**config.mk**
```make
export PLATFORM = ihp-sg13g2
export DESIGN_NAME = aes_rx_pipe
export DESIGN_NICKNAME = d
export VERILOG_FILES = /design/src/rtl/aes_rx_pkg.sv /design/src/rtl/aes_rx_fifo.sv /design/src/rtl/decipher.sv /design/src/rtl/aes_rx_pipe.sv
export SDC_FILE = /design/constraint.sdc
export NUM_CORES = 2
export LEC_CHECK = 0
export ABC_AREA = 1
export BUFFER_PORTS_ARGS = -buffer_cell sg13g2_buf_2
export CORE_MARGIN = 24
export CORE_UTILIZATION = 60
export CTS_CLUSTER_DIAMETER = 40
export CTS_CLUSTER_SIZE = 7
export DETAILED_ROUTE_END_ITERATION = 7
export HOLD_SLACK_MARGIN = 0.02
export PLACE_DENSITY = 0.82
export SLEW_MARGIN = 20
export SYNTH_ARGS = -nofsm -noshare
export SYNTH_HDL_FRONTEND = slang
export SYNTH_SLANG_ARGS = --single-unit
```
**constraint.sdc**
```tcl
create_clock -name clk -period 44.5 [get_ports clk]
set_input_delay 4.45 -clock clk [delete_from_list [all_inputs] [get_ports clk]]
set_output_delay 4.45 -clock clk [all_outputs]
set_load 0.02 [all_outputs]
```
**src/rtl/aes_rx_pkg.sv**
```systemverilog
// aes_rx_pkg: shared constants, collector state type and payload CRC helper
package aes_rx_pkg;
  localparam int BLOCK_W = 128;
  localparam int BLOCK_BYTES = 16;
  typedef enum logic [0:0] {ST_IDLE = 1'b0, ST_COLLECT = 1'b1} state_t;
  // MSB-first CRC over a right-aligned payload of BLOCK_W-cw bits, no reflection, no final xor
  function automatic logic [31:0] crc_calc(input logic [119:0] payload, input logic [31:0] poly,
                                           input logic [31:0] init, input int cw);
    logic [31:0] mask, top, crc;
    logic [119:0] p;
    logic fb;
    mask = (32'h1 << cw) - 32'h1;
    top = 32'h1 << (cw - 1);
    crc = init & mask;
    p = payload << (cw - 8);
    for (int i = 0; i < 120; i++) begin
      if (i < BLOCK_W - cw) begin
        fb = (|(crc & top)) ^ p[119];
        crc = ((crc << 1) ^ (fb ? poly : 32'h0)) & mask;
      end
      p = p << 1;
    end
    return crc;
  endfunction
endpackage

```
**src/rtl/aes_rx_fifo.sv**
```systemverilog
// aes_rx_fifo: first-word-fall-through FIFO with occupancy count
module aes_rx_fifo #(
  parameter int W = 113,
  parameter int DEPTH = 4
) (
  input  logic                       clk,
  input  logic                       reset,
  input  logic                       wr_en,
  input  logic [W-1:0]               wr_data,
  input  logic                       rd_en,
  output logic [W-1:0]               rd_data,
  output logic [$clog2(DEPTH):0]     count
);
  localparam int AW = $clog2(DEPTH);
  localparam logic [AW:0] FULL = (AW + 1)'(DEPTH);
  logic [W-1:0] mem [DEPTH];
  logic [AW-1:0] wp, rp;
  logic do_wr, do_rd;
  assign do_wr = wr_en && (count != FULL);
  assign do_rd = rd_en && (count != '0);
  assign rd_data = mem[rp];
  // storage, pointers and occupancy; a simultaneous push and pop leaves count unchanged
  always_ff @(posedge clk or posedge reset)
    if (reset) begin
      for (int i = 0; i < DEPTH; i++) mem[i] <= '0;
      wp <= '0;
      rp <= '0;
      count <= '0;
    end else begin
      if (do_wr) begin
        mem[wp] <= wr_data;
        wp <= wp + 1'b1;
      end
      if (do_rd) rp <= rp + 1'b1;
      count <= count + (AW + 1)'(do_wr) - (AW + 1)'(do_rd);
    end
endmodule

```
**src/rtl/decipher.sv**
```systemverilog
// decipher: combinational block decipher core for the AES-over-UART link
module decipher #(
  parameter logic [127:0] KEY = 128'h2B7E_1516_28AE_D2A6_ABF7_1588_09CF_4F3C
) (
  input  logic [127:0] ct,
  output logic [127:0] pt
);
  logic [127:0] x;
  assign x = ct ^ KEY;
  assign pt = {x[119:0], x[127:120]};
endmodule

```
**src/rtl/aes_rx_pipe.sv**
```systemverilog
// aes_rx_pipe: byte collector, decipher stage, CRC check and output FIFO for the UART link
module aes_rx_pipe
  import aes_rx_pkg::*;
#(
  parameter int          CRC_W       = 16,
  parameter logic [31:0] CRC_POLY    = 32'h0000_1021,
  parameter logic [31:0] CRC_INIT    = 32'h0000_FFFF,
  parameter int          FIFO_DEPTH  = 4,
  parameter int          TIMEOUT_CYC = 1024,
  parameter logic        DROP_BAD    = 1'b0
) (
  input  logic                   clk,
  input  logic                   reset,
  input  logic [7:0]             in_data,
  input  logic                   in_valid,
  output logic                   in_ready,
  input  logic                   crc_en,
  output logic [127-CRC_W:0]     out_data,
  output logic                   out_err,
  output logic                   out_valid,
  input  logic                   out_ready,
  output logic                   timeout,
  output logic [15:0]            good_cnt,
  output logic [15:0]            bad_cnt
);
  localparam int PW = BLOCK_W - CRC_W;
  localparam int IW = TIMEOUT_CYC > 0 ? $clog2(TIMEOUT_CYC + 1) : 1;
  localparam int CW = $clog2(FIFO_DEPTH) + 2;
  state_t state;
  logic [3:0] idx;
  logic [IW-1:0] idle_q;
  logic [119:0] sh_q;
  logic [127:0] blk_q, pt_q, dec_pt;
  logic blk_v, blk_crc, pt_v, pt_crc, acc, to_fire, err, wr_en;
  logic [119:0] pay_ext;
  logic [31:0] crc_full;
  logic [PW:0] rd_data;
  logic [$clog2(FIFO_DEPTH):0] fifo_count;
  assign in_ready = ({1'b0, fifo_count} + CW'(blk_v) + CW'(pt_v)) < CW'(FIFO_DEPTH);
  assign acc = in_valid && in_ready;
  assign to_fire = (TIMEOUT_CYC != 0) && (state == ST_COLLECT) && (idle_q == IW'(TIMEOUT_CYC));
  assign timeout = to_fire;
  // byte collector: shifts bytes in MSB-first, hands a full block to the pipeline, aborts stale partial blocks
  always_ff @(posedge clk or posedge reset)
    if (reset) begin
      state <= ST_IDLE;
      idx <= '0;
      idle_q <= '0;
      sh_q <= '0;
      blk_q <= '0;
      blk_v <= 1'b0;
      blk_crc <= 1'b0;
    end else begin
      blk_v <= 1'b0;
      if (to_fire) begin
        state <= ST_IDLE;
        idx <= '0;
        idle_q <= '0;
      end else if (acc) begin
        sh_q <= {sh_q[111:0], in_data};
        idle_q <= '0;
        if (state == ST_IDLE) begin
          state <= ST_COLLECT;
          idx <= 4'd1;
        end else if (idx == 4'd15) begin
          state <= ST_IDLE;
          idx <= '0;
          blk_q <= {sh_q, in_data};
          blk_v <= 1'b1;
          blk_crc <= crc_en;
        end else idx <= idx + 4'd1;
      end else if (state == ST_COLLECT && idle_q != IW'(TIMEOUT_CYC)) idle_q <= idle_q + 1'b1;
    end
  decipher u_dec (.ct(blk_q), .pt(dec_pt));
  // decipher stage register, carrying the block's crc_en alongside it
  always_ff @(posedge clk or posedge reset)
    if (reset) begin
      pt_q <= '0;
      pt_v <= 1'b0;
      pt_crc <= 1'b0;
    end else begin
      pt_v <= blk_v;
      if (blk_v) begin
        pt_q <= dec_pt;
        pt_crc <= blk_crc;
      end
    end
  assign pay_ext = 120'(pt_q[127:CRC_W]);
  assign crc_full = crc_calc(pay_ext, CRC_POLY, CRC_INIT, CRC_W);
  assign err = pt_crc && (crc_full != 32'(pt_q[CRC_W-1:0]));
  assign wr_en = pt_v && !(err && DROP_BAD);
  // saturating frame counters; failed frames are counted even when dropped
  always_ff @(posedge clk or posedge reset)
    if (reset) begin
      good_cnt <= '0;
      bad_cnt <= '0;
    end else begin
      if (pt_v && !err && good_cnt != 16'hFFFF) good_cnt <= good_cnt + 16'd1;
      if (pt_v && err && bad_cnt != 16'hFFFF) bad_cnt <= bad_cnt + 16'd1;
    end
  aes_rx_fifo #(.W(PW + 1), .DEPTH(FIFO_DEPTH)) u_fifo (
    .clk(clk),
    .reset(reset),
    .wr_en(wr_en),
    .wr_data({err, pt_q[127:CRC_W]}),
    .rd_en(out_ready),
    .rd_data(rd_data),
    .count(fifo_count)
  );
  assign out_valid = fifo_count != '0;
  assign out_err = rd_data[PW];
  assign out_data = rd_data[PW-1:0];
endmodule

```
Word-level counts from Yosys, hierarchy flattened
Cells that the tools add are included.

Order comparisons: 4. Reduce and logical (&&, ||, !) cells: 17. Bitwise logic cells: 227. Equality and inequality tests: 7. Multiplexer cells: 133. Add/sub/neg operators: 10.

Operator list (number): XOR 16 x 13 -> 16 bit (110); 2-to-1 mux 13 bit (112); bitwise mux 452 bit (1); 2-to-1 mux 113 bit (3); binary-select mux 113 bit (select 2 bit) (1); demux 113 bit (select 2 bit) (1); XOR 1 bit (111); inverter 65 bit (1); 2-to-1 mux 11 bit (3); adder 16 x 1 -> 16 bit (second input constant) (2); inequality test 16 bit (second input constant) (2); 2-to-1 mux 4 bit (4); inequality test 16 bit (1); XOR 16 bit (1); inverter 12 -> 15 bit (1); adder 11 x 1 -> 11 bit (second input constant) (1); equality test 11 bit (second input constant) (1); logical AND 1 bit (11); inequality test 11 bit (second input constant) (1); 2-to-1 mux 1 bit (8); >= comparator 3 bit (second input constant) (2); inverter 2 -> 3 bit (2); nonzero test 3 bit (2); adder 2 x 1 -> 2 bit (second input constant) (2); 14 further kinds (14).

Input bits: 13. Output and inout bits: 148. Flip-flop bits (word level): 887. Word-level logic and storage cells: 417.

Longest topological paths before layout
Depth in word-level cells: 340. Mapped depth: 69. Mapped depth without buffers: 62.

Cells and area by module
Synthesis repeated with hierarchy kept, for this count alone.

Cell total of the unflattened synthesis: 4948. Area, all modules: 83283.9 sq um.

By module, submodules not included: aes_rx_fifo (cells each 2263, times used 1, area an instance 41734.2 sq um, sequential area each 22485.9 sq um); aes_rx_pipe (cells each 2557, times used 1, area an instance 40620.8 sq um, sequential area each 20967.2 sq um); decipher (cells each 128, times used 1, area an instance 929.0 sq um, sequential area each 0.0 sq um).

Worst setup path after synthesis
OpenSTA, ideal clock, no wires.

Path kind: register to output. From: register u_fifo.rp[0]. To: output port out_data[103]. Required time: 40.050 ns. Setup slack: 39.092 ns. Cell stages (with the launch flop): 7. Path buffers: 4. Arrival: 0.958 ns. Cells stage by stage: dfrbpq_1 > buf_1 > buf_1 > buf_1 > buf_1 > a21oi_1 > a22oi_1.

Word-level cells in the longest chain between the ends: 4.

RTL lines: from (decl) (line aes_rx_fifo.sv:17) `logic [AW-1:0] wp, rp;`; from (signal assigned) (line aes_rx_fifo.sv:34) `if (do_rd) rp <= rp + 1'b1;`; inverter 2 -> 3 bit (not written as such) (line aes_rx_fifo.sv:21) `assign rd_data = mem[rp];`; binary-select mux 113 bit (select 2 bit) (line aes_rx_fifo.sv:21); 2-to-1 mux 113 bit (not written as such) (2 in a row) (line aes_rx_fifo.sv:21); to (decl) (line aes_rx_pipe.sv:18) `output logic [127-CRC_W:0] out_data,`.

Every way passes these cells. The select of a mux whose other input is x is not followed.

Final worst setup path
From: register u_fifo.rp[0]. To: output port out_data[10].

Same word-level chain as after synthesis.

==> flow_metrics.env <==
export IMPL_area_growth_pct=17.3
export IMPL_dieHeight_um=406
export IMPL_r2r_slack_ps=37720
export IMPL_drive_gt1_frac=0.110
export IMPL_violations="fanout limit"
export IMPL_grt_pass1_vias=34700
export IMPL_clk_latency_ps=410
export IMPL_endpoint_kind="primary output"
export IMPL_fp_coreArea_mm2=0.127
export IMPL_fp_row_count=94
export IMPL_cts_buffer_depth=4
export IMPL_fp_dieW_um=406
export IMPL_hold_buffers=0
export IMPL_grt_max_degree=17
export IMPL_hold_path_startpoint="blk_q[9]$_DFFE_PP0P_"
export IMPL_layout_cells_most_common="nand2_1"
export IMPL_cts_tree="built"
export IMPL_drt_initial_drc_count=2589
export IMPL_seq_area_frac_synth=0.565
export IMPL_route_vias_total=35300
export IMPL_min_to="pt_q[17]$_DFFE_PP0P_"
export IMPL_hold_path_class="flip-flop to flip-flop"
export IMPL_grt_use_total=0.118
export IMPL_syn_nets=4752
export IMPL_pin_count=161
export IMPL_slew_violations=0
export IMPL_timing_rr_end="good_cnt[12]$_DFFE_PP0P_"
export IMPL_r2r_start="pt_q[127]$_DFFE_PP0P_"
export IMPL_finalCritPeriodShare=0.156
export IMPL_port_buffers=160
export IMPL_num_nets_final=5344
export IMPL_dp_hpwl_mm=109
export IMPL_start_util=0.605
export IMPL_whs_path_depth=1
export IMPL_wirelength_mm=152
export IMPL_yosysWarnings=1
export IMPL_ant_nets=0
export IMPL_cts_made_buffers=203
export IMPL_tapCellCount=0
export IMPL_outcome="finished with violations"
export IMPL_synth_area_mm2=0.0769
export IMPL_postCtsSetupBuffers=0
export IMPL_finalSetupTns_ps=0
export IMPL_start_kind="flip-flop"
export IMPL_tightest_slew_ps=468
export IMPL_viasPerCell=6.51
export IMPL_drv_cap=0
export IMPL_final_cells=5416
export IMPL_place_gp_congestion=0.493
export IMPL_drc_errors=0
export IMPL_grt_overflow=0
export IMPL_layout_min_cycle_time_ps=6950
export IMPL_antenna_found_initial=0
export IMPL_fmax_mhz=144
export IMPL_syn_area_per_cell_um2=16.2
export IMPL_grt_setup_unrepaired="false"
export IMPL_required_ps=40050
export IMPL_antenna_cells=0
export IMPL_ys_types=29
export IMPL_dr_pass1_iters=5
export IMPL_crit_fanout=8
export IMPL_synth_cells=4739
export IMPL_path_class="flip-flop to primary output"
export IMPL_cts_resized=0
export IMPL_dpl_cell_count=5126
export IMPL_setup_viol=0
export IMPL_ctsHtreeMaxLevel=5
export IMPL_avgRoutedWirePerCell_um=28.1
export IMPL_clk_pin_slew_ps=20
export IMPL_synth_seq_cells=887
export IMPL_finalHoldViolCount=0
export IMPL_relSlewSlack=0.813
export IMPL_grt_pass1_wl_mm=239
export IMPL_final_cell_mix="nand2_1 (1232), dfrbpq_1 (887), o21ai_1 (743)"
export IMPL_crit_arrival_ps=2500
export IMPL_r2r_cells=48
export IMPL_fanout_violations=1
export IMPL_root_buffer="buf_16"
export IMPL_die_area_mm2=0.165
export IMPL_finalClockSkew_ps=10.2
export IMPL_cts_sinks=887
==> per-layer routing <==
metal / GRT usage / wire, um
Metal3: 0.181 / 65100
Metal4: 0.00223 / 8320
Metal2: 0.301 / 78900
Metal5: 0 / 160
==> cells in the mapped netlist <==
master | n | area [um^2]
buf_1 | 276 | 2000
inv_1 | 325 | 1770
a22oi_1 | 113 | 1230
buf_4 | 2 | 29.0
xnor2_1 | 224 | 3250
buf_2 | 6 | 54.4
mux2_1 | 21 | 381
nor2_1 | 108 | 784
nand2_1 | 1232 | 8940
xor2_1 | 45 | 653
nand2b_2 | 11 | 160
and2_1 | 1 | 9.07
a21oi_1 | 311 | 2820
nand2b_1 | 23 | 209
nor3_1 | 19 | 172
buf_16 | 3 | 136
dfrbpq_1 | 887 | 43500
inv_2 | 4 | 29.0
and3_1 | 1 | 12.7
nor2b_1 | 18 | 163
nand4_1 | 17 | 185
nand2_2 | 157 | 1710
nand3_1 | 167 | 1520
buf_8 | 15 | 354
nor4_1 | 3 | 32.7
a21o_1 | 1 | 12.7
nor2_2 | 2 | 21.8
nand3b_1 | 4 | 50.8
o21ai_1 | 743 | 6740
==> logic make-up (layout without fill, tap and decap cells) <==
| kind of cell | count (synthesis) | after routing | share of synthesized area |
|---|---|---|---|
| mux | 21 | 21 | 0.00496 |
| compound gates | 1168 | 1168 | 0.140 |
| flops | 887 | 887 | 0.565 |
| xor+xnor | 269 | 269 | 0.0508 |
| buf+inv | 631 | 1308 | 0.0569 |
| simple gates | 1763 | 1763 | 0.182 |
==> cell type report <==
| class | instances | area [um^2] |
|---|---|---|
| Clock buffer | 232 | 10200 |
| Inverter | 329 | 1800 |
| Clock inverter | 58 | 394 |
| Multi-Input combinational cell | 3221 | 29100 |
| Sequential cell | 887 | 43500 |
| Fill cell | 5203 | 36900 |
| Timing Repair Buffer | 689 | 5290 |
==> worst max path at each step <==
stage                     slack [ps]                startpoint  cells after the start                     endpoint
after floorplan                24990                     reset                      1       bad_cnt[0]$_DFFE_PP0P_
after global placement         37540                     reset                     12  u_fifo.mem[264]$_DFFE_PP0P_
after detailed placement       37390                     reset                     12  u_fifo.mem[264]$_DFFE_PP0P_
after CTS                      37490  u_fifo.rp[0]$_DFFE_PP0P_                     12                  out_data[6]
after global routing           37130     pt_q[127]$_DFFE_PP0P_                     50     good_cnt[12]$_DFFE_PP0P_
final                          37550  u_fifo.rp[0]$_DFFE_PP0P_                     12                 out_data[10]
==> state kept, by name (all words and copies together) (netlist names), 2 cells and up <==
| signal | flops |
|---|---|
| bad_cnt | 16 |
| blk_q | 128 |
| good_cnt | 16 |
| idle_q | 11 |
| idx | 4 |
| pt_q | 128 |
| sh_q | 120 |
| u_fifo.count | 3 |
| u_fifo.mem | 452 |
| u_fifo.rp | 2 |
| u_fifo.wp | 2 |
==> worst max-delay path, stage by stage, from the launching register on <==
cell and delay, ps:
dfrbpq_1 290, inv_1 140, buf_1 170, buf_1 160, buf_1 180, buf_1 190, buf_1 190, buf_1 190
buf_1 150, buf_1 140, nand2_1 70, a22oi_1 90, buf_2 120
==> stage by stage <==
| stage | util | hold WS (ps) | setup slack (ps) | area [um^2] |
|---|---|---|---|---|
| 2_1_floorplan | - | 191 | 24990 | 76900 |
| 3_3_place_gp | 0.626 | 253 | 37540 | 79600 |
| 3_5_place_dp | 0.626 | 260 | 37390 | 79600 |
| 4_1_cts | 0.710 | 247 | 37490 | 90200 |
| 5_1_grt | 0.710 | 258 | 37130 | 90200 |
| 6_report | 0.710 | 267 | 37550 | 90200 |
Power is not shown: default switching activity piles up to over one toggle a cycle in this logic, so the estimate is an artifact.
